===== src/rtl/chip_pkg.sv =====
`default_nettype none
// +--------------------------------------------------------------------------+
// | Module   : chip_pkg                                                      |
// | Purpose  : Shared types and constants for the capture sequencer of the   |
// |            8-channel threshold-select path.                              |
// | Contents : default widths, threshold-disable value, FSM state encoding.  |
// | Revision : 1.0 - initial release                                         |
// +--------------------------------------------------------------------------+
package chip_pkg;

  localparam int LEN_W = 20;
  localparam int TH_W  = 16;

  // A threshold the path can never reach keeps it from triggering.
  localparam logic [15:0] TH_DISABLE = 16'hFFFF;

  typedef enum logic [2:0] {
    ST_IDLE    = 3'd0,
    ST_LOAD    = 3'd1,
    ST_ARMED   = 3'd2,
    ST_CAPTURE = 3'd3,
    ST_DONE    = 3'd4,
    ST_HOLDOFF = 3'd5,
    ST_FLUSH   = 3'd6
  } state_t;

endpackage
`default_nettype wire


===== src/rtl/chip_holdoff_cnt.sv =====
`default_nettype none
// +--------------------------------------------------------------------------+
// | Module   : chip_holdoff_cnt                                              |
// | Purpose  : Loadable down-counter timing the idle gap between frames.     |
// | Ports    : clk, rst      - clock, synchronous active-high reset          |
// |            i_load        - load i_load_val into the counter              |
// |            i_load_val    - holdoff length in cycles                      |
// |            i_en          - count down one step                           |
// |            o_done        - last holdoff cycle (count <= 1)               |
// | Revision : 1.0 - initial release                                         |
// +--------------------------------------------------------------------------+
module chip_holdoff_cnt #(
  parameter int W = 16
) (
  input  logic         clk,
  input  logic         rst,
  input  logic         i_load,
  input  logic [W-1:0] i_load_val,
  input  logic         i_en,
  output logic         o_done
);

  logic [W-1:0] r_cnt;

  always_ff @(posedge clk) begin
    if (rst) begin
      r_cnt <= '0;
    end else if (i_load) begin
      r_cnt <= i_load_val;
    end else if (i_en && (r_cnt != '0)) begin
      r_cnt <= r_cnt - W'(1);
    end
  end

  // A load of N yields N holdoff cycles; 0 and 1 both yield a single cycle.
  assign o_done = (r_cnt <= W'(1));

endmodule
`default_nettype wire


===== src/rtl/chip_cap_ctrl.sv =====
`default_nettype none
// +--------------------------------------------------------------------------+
// | Module   : chip_cap_ctrl                                                 |
// | Purpose  : Capture sequencer for the 8-channel threshold-select path.    |
// |            Latches threshold/frame length, gates buf_rdy, counts the     |
// |            samples of a frame and marks sof/eof for the capture FIFO.    |
// | Ports    : clk_sys, rst            - clock, sync active-high reset       |
// |            host_arm/abort/cont     - host control                        |
// |            host_th/len/holdoff     - host configuration requests         |
// |            d1_vld, sel_path        - path output valid / channel         |
// |            fifo_afull              - downstream FIFO almost-full         |
// |            cfg_chip_th, cfg_len    - configuration to the path           |
// |            buf_rdy                 - ready to the path                   |
// |            buf_wr_en, frame_sof/eof- FIFO write strobe and frame marks   |
// |            frame_done/ch/cnt       - frame completion status             |
// |            busy, state_o           - debug status                        |
// | Revision : 1.0 - initial release                                         |
// +--------------------------------------------------------------------------+
module chip_cap_ctrl #(
  parameter int LEN_W  = chip_pkg::LEN_W,
  parameter int TH_W   = chip_pkg::TH_W,
  parameter int HOLD_W = 16,
  parameter int FRM_W  = 16
) (
  input  logic              clk_sys,
  input  logic              rst,
  input  logic              host_arm,
  input  logic              host_abort,
  input  logic              host_cont,
  input  logic [TH_W-1:0]   host_th,
  input  logic [LEN_W-1:0]  host_len,
  input  logic [HOLD_W-1:0] host_holdoff,
  input  logic              d1_vld,
  input  logic [6:0]        sel_path,
  input  logic              fifo_afull,
  output logic [TH_W-1:0]   cfg_chip_th,
  output logic [LEN_W-1:0]  cfg_len,
  output logic              buf_rdy,
  output logic              buf_wr_en,
  output logic              frame_sof,
  output logic              frame_eof,
  output logic              frame_done,
  output logic [2:0]        frame_ch,
  output logic [FRM_W-1:0]  frame_cnt,
  output logic              busy,
  output logic [2:0]        state_o
);

  import chip_pkg::*;

  state_t             r_state;
  state_t             w_state_nxt;
  logic [TH_W-1:0]    r_cfg_th;
  logic [LEN_W-1:0]   r_cfg_len;
  logic [LEN_W-1:0]   r_cnt;
  logic [FRM_W-1:0]   r_frame_cnt;
  logic [2:0]         r_frame_ch;
  logic               r_abort_pend;

  logic               w_rdy;
  logic               w_acc;
  logic               w_wr;
  logic               w_sof;
  logic               w_eof;
  logic               w_done;
  logic               w_abort_set;
  logic               w_hold_load;
  logic               w_hold_en;
  logic               w_hold_done;
  logic [LEN_W-1:0]   w_len_m1;

  // Only the low three bits select one of the eight channels.
  logic               w_unused_sel;
  assign w_unused_sel = ^sel_path[6:3];

  assign w_len_m1 = r_cfg_len - LEN_W'(1);

  chip_holdoff_cnt #(
    .W (HOLD_W)
  ) u_holdoff (
    .clk        (clk_sys),
    .rst        (rst),
    .i_load     (w_hold_load),
    .i_load_val (host_holdoff),
    .i_en       (w_hold_en),
    .o_done     (w_hold_done)
  );

  always_ff @(posedge clk_sys) begin
    if (rst) begin
      r_state <= ST_IDLE;
    end else begin
      r_state <= w_state_nxt;
    end
  end

  always_comb begin
    w_state_nxt = r_state;
    w_rdy       = 1'b0;
    w_acc       = 1'b0;
    w_wr        = 1'b0;
    w_sof       = 1'b0;
    w_eof       = 1'b0;
    w_done      = 1'b0;
    w_abort_set = 1'b0;
    w_hold_load = 1'b0;
    w_hold_en   = 1'b0;
    case (r_state)
      ST_IDLE: begin
        if (host_arm) w_state_nxt = ST_LOAD;
      end
      ST_LOAD: begin
        w_state_nxt = host_abort ? ST_IDLE : ST_ARMED;
      end
      ST_ARMED: begin
        w_rdy = ~fifo_afull;
        w_acc = d1_vld & w_rdy;
        w_wr  = w_acc;
        if (w_acc) begin
          // Once the first sample is accepted the frame has begun, so an
          // abort in the same cycle is treated like an abort in CAPTURE.
          w_sof = 1'b1;
          if (r_cfg_len == LEN_W'(1)) begin
            w_eof       = 1'b1;
            w_state_nxt = ST_DONE;
            w_abort_set = host_abort;
          end else begin
            w_state_nxt = host_abort ? ST_FLUSH : ST_CAPTURE;
          end
        end else if (host_abort) begin
          w_state_nxt = ST_IDLE;
        end
      end
      ST_CAPTURE: begin
        w_rdy = ~fifo_afull;
        w_acc = d1_vld & w_rdy;
        w_wr  = w_acc;
        if (w_acc && (r_cnt == w_len_m1)) begin
          // eof beats a same-cycle abort; the abort is remembered for DONE.
          w_eof       = 1'b1;
          w_state_nxt = ST_DONE;
          w_abort_set = host_abort;
        end else if (host_abort) begin
          w_state_nxt = ST_FLUSH;
        end
      end
      ST_DONE: begin
        w_done      = 1'b1;
        w_hold_load = 1'b1;
        if (r_abort_pend || host_abort || !host_cont) begin
          w_state_nxt = ST_IDLE;
        end else begin
          w_state_nxt = ST_HOLDOFF;
        end
      end
      ST_HOLDOFF: begin
        if (host_abort) begin
          w_state_nxt = ST_IDLE;
        end else if (w_hold_done) begin
          w_state_nxt = ST_ARMED;
        end else begin
          w_hold_en = 1'b1;
        end
      end
      ST_FLUSH: begin
        // Accept and discard until the path's locked window is drained.
        w_rdy = 1'b1;
        w_acc = d1_vld;
        if (w_acc && (r_cnt >= w_len_m1)) w_state_nxt = ST_IDLE;
      end
      default: begin
        w_state_nxt = ST_IDLE;
      end
    endcase
  end

  always_ff @(posedge clk_sys) begin
    if (rst) begin
      r_cfg_th     <= TH_W'(TH_DISABLE);
      r_cfg_len    <= LEN_W'(1);
      r_cnt        <= '0;
      r_frame_cnt  <= '0;
      r_frame_ch   <= '0;
      r_abort_pend <= 1'b0;
    end else begin
      case (r_state)
        ST_LOAD: begin
          r_cfg_th     <= host_th;
          r_cfg_len    <= (host_len == '0) ? LEN_W'(1) : host_len;
          r_cnt        <= '0;
          r_frame_cnt  <= '0;
          r_abort_pend <= 1'b0;
        end
        ST_ARMED: begin
          if (w_acc) begin
            r_cnt      <= LEN_W'(1);
            r_frame_ch <= sel_path[2:0];
          end
        end
        ST_CAPTURE, ST_FLUSH: begin
          if (w_acc) r_cnt <= r_cnt + LEN_W'(1);
        end
        ST_DONE: begin
          r_frame_cnt  <= r_frame_cnt + FRM_W'(1);
          r_abort_pend <= 1'b0;
        end
        ST_HOLDOFF: begin
          if (w_state_nxt == ST_ARMED) r_cnt <= '0;
        end
        default: ;
      endcase
      if (w_abort_set) r_abort_pend <= 1'b1;
    end
  end

  assign cfg_chip_th = r_cfg_th;
  assign cfg_len     = r_cfg_len;
  assign buf_rdy     = w_rdy;
  assign buf_wr_en   = w_wr;
  assign frame_sof   = w_sof;
  assign frame_eof   = w_eof;
  assign frame_done  = w_done;
  assign frame_ch    = r_frame_ch;
  assign frame_cnt   = r_frame_cnt;
  assign busy        = (r_state != ST_IDLE);
  assign state_o     = r_state;

endmodule
`default_nettype wire


===== config.mk =====
export PLATFORM = ihp-sg13g2
export DESIGN_NAME = chip_cap_ctrl
export DESIGN_NICKNAME = d
export VERILOG_FILES = /design/src/rtl/chip_pkg.sv /design/src/rtl/chip_holdoff_cnt.sv /design/src/rtl/chip_cap_ctrl.sv
export SDC_FILE = /design/constraint.sdc
export NUM_CORES = 1
export LEC_CHECK = 0
export ABC_AREA = 1
export BUFFER_PORTS_ARGS = -buffer_cell sg13g2_buf_2
export CAP_MARGIN = 20
export CORE_MARGIN = 20
export CORE_UTILIZATION = 25
export DETAILED_ROUTE_END_ITERATION = 12
export HOLD_SLACK_MARGIN = 0.06
export PLACE_DENSITY = 0.42
export SLEW_MARGIN = 20
export SYNTH_ARGS = -nofsm -noshare
export SYNTH_HDL_FRONTEND = slang
export SYNTH_SLANG_ARGS = --single-unit

===== constraint.sdc =====
create_clock -name clk_sys -period 3.95 [get_ports clk_sys]
set_input_delay 0.9875 -clock clk_sys [delete_from_list [all_inputs] [get_ports clk_sys]]
set_output_delay 0.9875 -clock clk_sys [all_outputs]
set_load 0.02 [all_outputs]

---- Word-level counts from Yosys, hierarchy flattened ----
Cells that the tools add are included.
word-level totals
  bits of input ports ..................... 66
  output and inout bits ................... 64
  flip-flop bits (word level) ............. 95
cells by class
  order comparisons ....................... 2
  bitwise operators ....................... 2
  add/sub/neg operators ................... 4
  eq/ne operators ......................... 12
  reductions and logical operators ........ 19
  muxes and demuxes ....................... 40
operator list
  operator                                                                           count
  20-bit 2-to-1 mux                                                                  4
  20-bit one-hot mux with 4 select lines                                             1
  3-bit 2-to-1 mux                                                                   11
  16-bit 2-to-1 mux                                                                  2
  16-bit one-hot mux with 2 select lines                                             1
  3-bit one-hot mux with 7 select lines                                              1
  20-bit by 1-bit adder with 20-bit output, second input constant                    1
  20-bit by 1-bit == test with 1-bit output, second input constant                   1
  20-bit == test                                                                     1
  20-bit >= comparator                                                               1
  20-bit logical NOT                                                                 1
  20-bit by 1-bit subtractor with 20-bit output, second input constant               1
  16-bit by 1-bit adder with 16-bit output, second input constant                    1
  16-bit by 1-bit less-or-equal comparator with 1-bit output, second input constant  1
  16-bit nonzero test                                                                1
  16-bit by 1-bit subtractor with 16-bit output, second input constant               1
  1-bit 2-to-1 mux                                                                   15
  3-bit by 2-bit == test with 1-bit output, second input constant                    3
  3-bit == test, second input constant                                               3
  1-bit one-hot mux with 2 select lines                                              4
  2-bit inequality test, second input constant                                       3
  2-bit nonzero test                                                                 3
  2-bit OR reduction                                                                 3
  4-bit AND reduction                                                                1
  11 further kinds                                                                   14

---- Logic depth before layout (Yosys ltp) ----
Gate-level depths: netlist of the first run.
  depth in word-level cells ............... 8
  mapped depth ............................ 26
  gate-level depth less buffers ........... 26

---- Cells and area by module ----
A second synthesis of the first run with hierarchy kept.
unflattened totals
  cells, all modules ...................... 898
  area total of the unflattened synthesis .. 11350.1 um^2
modules (own cells, without submodules)
  module            area an instance (um^2)  instances  cells each  seq. area each (um^2)
  chip_cap_ctrl     9330.7                   1          734         3870.1
  chip_holdoff_cnt  2019.4                   1          164         783.8

---- Worst setup path after synthesis of the first run ----
Ideal clock, no wire load.
  kind .................................... input-to-output
  start ................................... in d1_vld
  end ..................................... out frame_eof
  required time ........................... 2.963 ns
  path buffers ............................ 0
  stages on the path ...................... 5
  arrival time ............................ 1.719 ns
  path slack .............................. 1.243 ns
  cells stage by stage .................... nor2b_1 -> inv_1 -> nor4_1 -> nand4_1 -> o21ai_1
on the way
  word-level cells in the longest chain between the ends .. 4
  elaborated cells between the ends (all ways) .. 5
ends and longest elaborated chain
  item                                       line                                        text
  from (decl)                                chip_cap_ctrl.sv:33                         input logic d1_vld,
  1-bit AND (*)                              chip_cap_ctrl.sv:117, chip_cap_ctrl.sv:136
  1-bit logical AND                          chip_cap_ctrl.sv:138                        if (w_acc && (r_cnt == w_len_m1)) begin
  1-bit 2-to-1 mux                           chip_cap_ctrl.sv:138
  1-bit one-hot mux with 2 select lines (*)  chip_cap_ctrl.sv:108                        case (r_state)
  to (decl)                                  chip_cap_ctrl.sv:41                         output logic frame_eof,
Mark *: on every way between the ends. The rest lies on a longest branch, timed or not.

---- Worst setup path after layout of the first run ----
  start ................................... reg r_cfg_len[1], in the netlist cfg_len[1]
  end ..................................... out frame_eof
on the way
  word-level cells in the longest chain between the ends .. 5
  elaborated cells between the ends (all ways) .. 8
ends and longest elaborated chain
  item                                           line                  text
  from (decl)                                    chip_cap_ctrl.sv:54   logic [LEN_W-1:0] r_cfg_len;
  from (signal assigned)                         chip_cap_ctrl.sv:189  r_cfg_len <= (host_len == '0) ? LEN_W'(1) : host_len;
  20-bit by 1-bit subtractor with 20-bit output  chip_cap_ctrl.sv:76   assign w_len_m1 = r_cfg_len - LEN_W'(1);
  20-bit == test                                 chip_cap_ctrl.sv:138
  1-bit logical AND                              chip_cap_ctrl.sv:138
  1-bit 2-to-1 mux                               chip_cap_ctrl.sv:138
  1-bit one-hot mux with 2 select lines (*)      chip_cap_ctrl.sv:108
Marked as above.

==> results.sh, run 1 <==
export IMPL_area_growth_pct=23.7
export IMPL_wl_metal3_um=13400
export IMPL_wl_metal2_um=13100
export IMPL_wl_metal4_um=226
export IMPL_cp_max_fo=6
export IMPL_start_util_pct=25.8
export IMPL_synth_seq_cells=95
export IMPL_post_cts_setup_buffers=0
export IMPL_clkSinkCount=95
export IMPL_taps=0
export IMPL_relSlewSlack_pct=79.1
export IMPL_ys_types=31
export IMPL_grt_pass1_vias=6318
export IMPL_synth_warnings=1
export IMPL_startpoint="cfg_len[1]"
export IMPL_tns_ns=0
export IMPL_die_y_um=250
export IMPL_wl_um=26700
export IMPL_cp_start_kind="flop"
export IMPL_gr_total_overflow=0
export IMPL_grt_max_degree=17
export IMPL_antenna_found_initial=0
export IMPL_ff2ff_path_depth=22
export IMPL_drt_pass1_iterations=5
export IMPL_antennaDiodeCount=0
export IMPL_cts_resized=0
export IMPL_fin_util_pct=31.9
export IMPL_vias=5878
export IMPL_irDropWorstVdd_uv=2730
export IMPL_antenna_left=0
export IMPL_dp_cells=1094
export IMPL_gp_congestion=0.550
export IMPL_rr_endpoint="r_cnt[14]"
export IMPL_synth_flop_cell="dfrbpq_1"
export IMPL_skew_ns=0.00532
export IMPL_worstPathCellList="nor2_2 -> nand2_2 -> nor2_2 -> nand2_1 -> nand2_1 -> nand2_1 -> nand2_1 -> nand2_1 -> nor2_1 -> nand3_1 -> nor2b_1 -> nand3_1 -> nor2_1 -> inv_1 -> o21ai_1 -> buf_2"
export IMPL_insertion_delay_ns=0.30
export IMPL_critPathMostFrequentCell="nand2_1"
export IMPL_hold_violations=0
export IMPL_port_buffers=125
export IMPL_cts_buffers=17
export IMPL_rows=54
export IMPL_critPathKind="reg -> out"
export IMPL_ioPinCount=130
export IMPL_rrSetupSlack_ns=1.24
export IMPL_fin_cells=1112
export IMPL_cts_buffer_depth=2
export IMPL_crit_slowest_cell="dfrbpq_1"
export IMPL_drv_slew=0
export IMPL_min_period_ns=3.34
export IMPL_drv_cap=0
export IMPL_cts_clk_slew_worst_paths_ns=0.03
export IMPL_cp_endpoint="frame_eof"
export IMPL_arrival_ns=2.35
export IMPL_min_path_type="reg -> reg"
export IMPL_status="finished, violations left"
export IMPL_worstPathRequired_ns=2.96
export IMPL_drt_iter0_drc=206
export IMPL_fmax_mhz=299
export IMPL_power_density_mw_per_mm2=193
export IMPL_synth_top_area_share_pct=42.1
export IMPL_dpl_hpwl_um=22000
export IMPL_gr_usage_all_layers_pct=5.74
export IMPL_worstMarginPinSlew_ns=0.525
export IMPL_critPathMaxStageDelay_ns=0.29
export IMPL_design_core_area_mm2=0.0428
export IMPL_nets=1179
export IMPL_die_w_um=250
export IMPL_yosysMostFrequentCell="nand2_1"
export IMPL_synth_largest_area_cell="dfrbpq_1"
export IMPL_viasPerCell=5.29
export IMPL_synth_cells=864
export IMPL_rsz0062_at_grt="false"
export IMPL_violations="fanout limit"
export IMPL_r2r_start="cfg_len[1]"
export IMPL_end_kind="output pin"
export IMPL_synth_common_cells="nand2_1, inv_1, a21oi_1"
export IMPL_finalSetupViolCount=0
export IMPL_yosysSeqAreaShare_pct=42.1
export IMPL_grt_pass1_wl_um=40700
export IMPL_hold_buffers=0
export IMPL_drc=0
export IMPL_synth_area_top_cells="dfrbpq_1, nand2_1, a21oi_1"
export IMPL_syn_avg_cell_area_um2=12.8
export IMPL_p_leak_nw=1860
export IMPL_drive_gt1_share_pct=18.7
export IMPL_min_period_over_period_pct=84.6
export IMPL_cts_tree="built"
export IMPL_drv_fanout=1
export IMPL_root_buffer="buf_8"
export IMPL_dieArea_mm2=0.0626
export IMPL_wl_per_cell_um=24.0
export IMPL_htree_levels=4
export IMPL_syn_area_mm2=0.0110
## through the flow
step                      instance area [um2]  hold WS [ns]  worst slack [ns]  power, mW
after floorplan                         11700         0.284              1.24       1.62
after global placement                  12900         0.284             0.625       1.75
after detailed placement                12900         0.291             0.617       1.75
after CTS                               13700         0.298             0.523       2.68
after global routing                    13700         0.314             0.299       2.76
final                                   13700         0.291             0.609       2.64
## flip-flops by register name (all words and copies together), names as in the netlist
register / flops
cfg_len: 20
r_cnt: 20
cfg_chip_th: 16
frame_cnt: 16
u_holdoff.r_cnt: 16
frame_ch: 3
state_o: 3
r_abort_pend: 1
## placed cells by master, fill, tap and decap left out, drive strengths merged
cell    netlist  routed
or2           1       1
buf          33     186
nor2        114     114
dfrbpq       95      95
and2          2       2
nand2b       12      12
xnor2         9       9
nor2b        11      11
tiehi         1      95
nand2       180     180
inv         126     127
a221oi       12      12
nand3b        1       1
and3          2       2
a21o          4       4
o21ai        64      64
nand3        60      60
nor4         10      10
a21oi       101     101
a22oi         7       7
nor3         14      14
nand4         5       5
## critical path: cells and delay by family, from the launching register on
kind	cells	cell delay, ns
AND/OR/NAND/NOR	13	1.42
AO/OA/AOI/OAI	1	0.10
flip-flops	1	0.29
buffers and inverters	2	0.23
## power breakdown
part | total [mW] | internal (mW) | switching [mW]
registers | 1.38 | 1.35 | 0.0333
clock network | 0.912 | 0.607 | 0.303
logic | 0.347 | 0.128 | 0.219
total | 2.64 | 2.08 | 0.555
## how the worst min path moves through the flow
stage,startpoint,endpoint,slack [ns],cells after the start
detailed placement,frame_cnt[15],frame_cnt[15],0.29,1
global placement,frame_cnt[15],frame_cnt[15],0.28,1
global route,cfg_chip_th[1],cfg_chip_th[1],0.31,2
finish,frame_cnt[15],frame_cnt[15],0.29,1
floorplan,u_holdoff.r_cnt[6],u_holdoff.r_cnt[6],0.28,2
CTS,frame_cnt[15],frame_cnt[15],0.30,1
## cell families after synthesis
logic type,share of synthesized area (%)
AND/OR/NAND/NOR,31.4
AO/OA/AOI/OAI,16.4
buffers and inverters,8.77
flip-flops,42.1
XOR/XNOR,1.18
other,0.0657
## routing by layer
layer | up-vias | track usage [%] | share of wire, %
Metal5 | - | 0 | 0.0075
Metal4 | 2 | 0 | 0.85
Metal3 | 43 | 10.6 | 50
Metal2 | 2547 | 12.5 | 49
Metal1 | 3286 | - | -
## final cells by class
type | instances | area (um2)
multi-input combinational | 609 | 5420
sequential | 95 | 4650
timing repair buffer | 169 | 1450
clock buffer | 17 | 749
tie | 95 | 689
clock inverter | 1 | 5.44
inverter | 126 | 693
fill | 2963 | 29200
No activity file was read; power rests on OpenSTA's default activity.
==> run 2, diff against run 1 <==
clock period = 3.22 ns   (was 3.95 ns; I/O delays follow)
==> results.sh, run 2 (same netlist as run 1, synthesis figures left out) <==
export IMPL_cp_max_fo=5
export IMPL_port_buffers=125
export IMPL_insertion_delay_ns=0.30
export IMPL_viasPerCell=5.23
export IMPL_min_period_ns=3.02
export IMPL_relSlewSlack_pct=81.4
export IMPL_antenna_found_initial=0
export IMPL_wl_metal2_um=13600
export IMPL_drv_cap=0
export IMPL_gp_congestion=0.552
export IMPL_die_w_um=250
export IMPL_fmax_mhz=331
export IMPL_seqPwrFrac_pct=51.5
export IMPL_layout_common_cells="nand2_1, buf_2, inv_1"
export IMPL_cell_internal_pwr_mw=2.58
export IMPL_wl_um=27200
export IMPL_preCtsSetupSlack_ns=0.220
export IMPL_wl_per_cell_um=24.1
export IMPL_start_util_pct=25.8
export IMPL_drv_fanout=1
export IMPL_rows=54
export IMPL_swShare_pct=21.7
export IMPL_dieArea_mm2=0.0626
export IMPL_hold_violations=0
export IMPL_vias=5915
export IMPL_design_core_area_mm2=0.0428
export IMPL_end_kind="output pin"
export IMPL_wl_metal4_um=128
export IMPL_htree_levels=4
export IMPL_arrival_ns=2.21
export IMPL_drc=0
export IMPL_p_leak_nw=1850
export IMPL_power_density_mw_per_mm2=237
export IMPL_area_growth_pct=25.5
export IMPL_fin_util_pct=32.4
export IMPL_min_period_over_period_pct=93.7
export IMPL_gr_total_overflow=0
export IMPL_violations="fanout limit"
export IMPL_setup_slack_ns=0.201
export IMPL_clkPwrFrac_pct=34.7
export IMPL_p_switching_mw=0.713
export IMPL_finalSetupViolCount=0
export IMPL_grt_pass1_wl_um=40800
export IMPL_taps=0
export IMPL_cts_buffer_depth=2
export IMPL_drv_slew=0
export IMPL_dpl_hpwl_um=22000
export IMPL_gr_usage_all_layers_pct=5.78
export IMPL_status="finished, violations left"
export IMPL_worstMarginPinSlew_ns=0.467
export IMPL_irDropWorstVdd_uv=14000
export IMPL_nets=1198
export IMPL_critPathKind="reg -> out"
export IMPL_drive_gt1_share_pct=19.5
export IMPL_root_buffer="buf_8"
export IMPL_grt_max_degree=17
export IMPL_antennaDiodeCount=0
export IMPL_drt_iter0_drc=202
export IMPL_clkSinkCount=95
export IMPL_cts_tree="built"
export IMPL_cp_start_kind="flop"
export IMPL_final_common_cell="nand2_1"
export IMPL_min_path_type="reg -> reg"
export IMPL_die_y_um=250
export IMPL_skew_ns=0.00452
export IMPL_antenna_left=0
export IMPL_cts_buffers=17
export IMPL_cts_clk_slew_worst_paths_ns=0.03
export IMPL_drt_pass1_iterations=4
export IMPL_pwr_share_comb_pct=13.8
export IMPL_ioPinCount=130
export IMPL_wl_metal3_um=13500
export IMPL_grt_pass1_vias=6224
export IMPL_worstPathRequired_ns=2.41
run 2: cell types whose count changed in the layout (fill, tap and decap cells not counted):
cell	previous run	this run
nand2_2	25	29
dfrbpq_2	0	3
buf_2	125	126
dfrbpq_1	95	92
buf_1	44	60
buf_8	1	3
nor2_2	32	33
nand2_1	155	151
nor2b_1	9	8
nor2_1	82	81
nor2b_2	2	3
run 2: metrics by stage:
| stage | hold slack (ns) | instances | instance area, um2 | setup TNS, ns | power (mW) |
|---|---|---|---|---|---|
| after floorplan | 0.284 | 958 | 11700 | 0 | 1.99 |
| after global placement | 0.282 | 1096 | 12900 | 0 | 2.14 |
| after detailed placement | 0.279 | 1096 | 12900 | 0 | 2.14 |
| after CTS | 0.298 | 1114 | 13700 | 0 | 3.31 |
| after global routing | 0.311 | 1131 | 13900 | -0.00690 | 3.44 |
| final | 0.291 | 1131 | 13900 | 0 | 3.29 |
run 2: worst paths after layout:
check / startpoint / endpoint / slack, ns / cells after the start
max: cfg_len[1] / frame_eof / 0.20 / 15
max reg2reg: cfg_len[1] / r_cnt[5] / 0.56 / 22
min reg2reg: frame_cnt[15] / frame_cnt[15] / 0.29 / 1
min: frame_cnt[15] / frame_cnt[15] / 0.29 / 1
run 2: layout make-up:
type                            instances  area [um2]
Tie cell                               95         689
Inverter                              126         693
Timing Repair Buffer                  188        1630
Clock inverter                          1        5.44
Fill cell                            2978       29000
Multi-Input combinational cell        609        5440
Sequential cell                        95        4660
Clock buffer                           17         749
run 2: critical path: stages (launching register included):
cell and delay, ns:
dfrbpq_2 0.21, nor2_2 0.11, nand2_2 0.11, nor2_2 0.16, nand3_1 0.14, buf_1 0.10
nand3_1 0.06, nand2_1 0.06, nor2_1 0.07, nor2b_1 0.16, nor2b_2 0.17, nand3_1 0.17
nor2_2 0.09, inv_1 0.04, o21ai_1 0.09, buf_2 0.17
run 2: repair_timing:
action                     4_1_cts  5_1_grt
hold buffers                     0        0
resized for setup                0        9
setup endpoints to repair        0        1
setup buffers                    0       17
run 2: power by group through the flow:
| stage | logic [mW] | registers, mW | clock network [mW] |
|---|---|---|---|
| after CTS | 0.435 | 1.70 | 1.18 |
| after detailed placement | 0.433 | 1.71 | 0 |
| final | 0.453 | 1.70 | 1.14 |
| after floorplan | 0.271 | 1.72 | 0 |
| after global placement | 0.433 | 1.71 | 0 |
| after global routing | 0.511 | 1.70 | 1.23 |
run 2: layer usage:
metal | part of all wire (%) | global-route usage, %
Metal5 | 0 | 0
Metal4 | 0.47 | 0
Metal3 | 50 | 10.6
Metal2 | 50 | 12.7
==> run 3, diff against run 2 <==
SYNTH_HIERARCHICAL = 1   (was not set)
==> results.sh, run 3 <==
export IMPL_synth_seq_cells=95
export IMPL_synth_flop_cell="dfrbpq_1"
export IMPL_fmax_mhz=340
export IMPL_final_common_cell="nand2_1"
export IMPL_syn_area_mm2=0.0114
export IMPL_cts_clk_slew_worst_paths_ns=0.03
export IMPL_synth_area_top_cells="dfrbpq_1, nand2_1, inv_1"
export IMPL_synth_cells=898
export IMPL_synth_xor_area_share_pct=1.41
export IMPL_wl_metal3_um=14600
export IMPL_insertion_delay_ns=0.30
export IMPL_grt_pass1_wl_um=43800
export IMPL_antenna_found_initial=0
export IMPL_drive_gt1_share_pct=18.9
export IMPL_drc=0
export IMPL_wl_per_cell_um=24.8
export IMPL_synth_common_cells="nand2_1, inv_1, dfrbpq_1"
export IMPL_dpl_hpwl_um=23400
export IMPL_taps=0
export IMPL_cp_start_kind="flop"
export IMPL_skew_ns=0.00514
export IMPL_preCtsSetupSlack_ns=0.370
export IMPL_root_buffer="buf_8"
export IMPL_hold_violations=0
export IMPL_drt_pass1_iterations=4
export IMPL_wl_um=28500
export IMPL_ff2ff_path_depth=26
export IMPL_yosysSeqAreaShare_pct=41.0
export IMPL_tns_ns=0
export IMPL_power_density_mw_per_mm2=227
export IMPL_gr_usage_all_layers_pct=6.04
export IMPL_worstMarginPinSlew_ns=0.366
export IMPL_setup_slack_ns=0.277
export IMPL_synth_comb_area_leader="simple AND/OR/NAND/NOR gates"
export IMPL_htree_levels=4
export IMPL_critPathKind="reg -> out"
export IMPL_ys_types=32
export IMPL_vias=5900
export IMPL_drv_fanout=1
export IMPL_wl_metal2_um=13400
export IMPL_layout_common_cells="nand2_1, inv_1, buf_2"
export IMPL_drt_iter0_drc=162
export IMPL_status="finished, violations left"
export IMPL_rsz0062_at_grt="false"
export IMPL_rows=55
export IMPL_viasPerCell=5.14
export IMPL_p_leak_nw=1930
export IMPL_grt_pass1_vias=6319
export IMPL_min_period_over_period_pct=91.4
export IMPL_nets=1215
export IMPL_irDropWorstVdd_uv=6980
export IMPL_drv_slew=0
export IMPL_clkSinkCount=95
export IMPL_min_period_ns=2.94
export IMPL_synth_warnings=4
export IMPL_die_w_um=253
export IMPL_wl_metal4_um=417
export IMPL_synth_largest_area_cell="dfrbpq_1"
export IMPL_start_util_pct=25.7
export IMPL_cts_buffers=17
export IMPL_finalSetupViolCount=0
export IMPL_port_buffers=125
export IMPL_synthSimpleGateAreaFrac_pct=34.6
export IMPL_synth_compound_area_share_pct=12.2
export IMPL_min_path_type="reg -> reg"
export IMPL_holdPathStages=2
export IMPL_relSlewSlack_pct=85.4
export IMPL_muxShareOfSynthArea_pct=0
export IMPL_yosysMostFrequentCell="nand2_1"
export IMPL_cts_buffer_depth=2
export IMPL_area_growth_pct=21.9
export IMPL_gp_congestion=0.573
export IMPL_grt_max_degree=17
export IMPL_cp_max_fo=7
export IMPL_rr_endpoint="r_cnt[7]"
export IMPL_hold_buffers=0
export IMPL_rrSetupSlack_ns=0.60
export IMPL_drv_cap=0
export IMPL_syn_avg_cell_area_um2=12.6
export IMPL_arrival_ns=2.14
export IMPL_startpoint="cfg_len[0]"
export IMPL_synth_top_area_share_pct=41.0
export IMPL_antennaDiodeCount=0
export IMPL_violations="fanout limit"
export IMPL_cp_endpoint="frame_eof"
export IMPL_end_kind="output pin"
export IMPL_antenna_left=0
export IMPL_worstPathRequired_ns=2.41
export IMPL_cts_tree="built"
export IMPL_r2r_start="cfg_len[0]"
export IMPL_ioPinCount=130
export IMPL_dieArea_mm2=0.0640
export IMPL_gr_total_overflow=0
export IMPL_die_y_um=253
export IMPL_design_core_area_mm2=0.0442
-- run 3: changes by cell type after synthesis, sizes merged, moves of 8 or more --
cell	previous run	this run
a21oi	101	74
a221oi	12	1
a22oi	7	20
inv	126	143
nand2	180	214
nand3	60	68
nor2	114	125
nor3	14	29
o21ai	64	49
-- run 3: through the flow --
step | cells | hold WS, ns | power, mW | utilization [%] | cell area (um2)
finish | 1148 | 0.286 | 3.14 | 31.3 | 13800
global route | 1148 | 0.310 | 3.28 | 31.3 | 13800
CTS | 1141 | 0.291 | 3.18 | 31.2 | 13800
detailed placement | 1123 | 0.283 | 2.02 | 29.4 | 13000
global placement | 1123 | 0.278 | 2.02 | 29.4 | 13000
floorplan | 991 | 0.264 | 1.91 | - | 12000
-- run 3: timing repair --
action | 4_1_cts | 5_1_grt
setup endpoints to repair | 0 | 1
gates resized for setup | 0 | 1
setup buffers | 0 | 7
-- run 3: how the worst min path moves through the flow --
stage,from,end,slack (ns)
2_1_floorplan,u_holdoff/r_cnt[13],u_holdoff/r_cnt[13],0.26
3_3_place_gp,frame_ch[1],frame_ch[1],0.28
3_5_place_dp,frame_ch[0],frame_ch[0],0.28
4_1_cts,u_holdoff/r_cnt[13],u_holdoff/r_cnt[13],0.29
5_1_grt,cfg_chip_th[13],cfg_chip_th[13],0.31
6_report,frame_ch[0],frame_ch[0],0.29
-- run 3: layout make-up --
| class | count | area (um2) |
|---|---|---|
| Timing Repair Buffer | 168 | 1450 |
| Fill cell | 3110 | 30400 |
| Multi-Input combinational cell | 629 | 5480 |
| Tie cell | 95 | 689 |
| Sequential cell | 95 | 4650 |
| Clock inverter | 1 | 5.44 |
| Clock buffer | 17 | 749 |
| Inverter | 143 | 807 |
-- run 3: metal layers --
layer | share of wire (%) | global-route usage (%)
Metal2 | 47 | 13.1
Metal3 | 51 | 11.2
Metal4 | 1.5 | 0
Metal5 | 0 | 0
-- run 3: logic make-up (layout without fill, tap and decap cells) --
group	count (synthesis)	count (layout)
AOI/OAI and AO/OA	147	147
and+or+nand+nor	471	471
xor gates and xnor gates	11	11
DFF	95	95
other	2	95
buffers and inverters	172	329
-- run 3: critical path, cell delays in order (launching register included) --
cell and delay, ns:
dfrbpq_1 0.26, nor2_2 0.14, nand3_1 0.11, buf_4 0.10
buf_1 0.07, nor3_1 0.16, nand2_2 0.11, nand2_1 0.07
nand2_1 0.06, nand2_1 0.05, nand2_1 0.06, nor2_2 0.07
nand2_2 0.06, nor2_2 0.10, inv_2 0.05, nor2b_2 0.07
nand3_1 0.12, nand2_1 0.06, buf_2 0.12
-- run 3: power breakdown --
part	total, mW	internal [mW]	switching [mW]
combinational	0.351	0.127	0.224
clock	1.13	0.745	0.385
sequential	1.66	1.63	0.0296
total	3.14	2.50	0.639
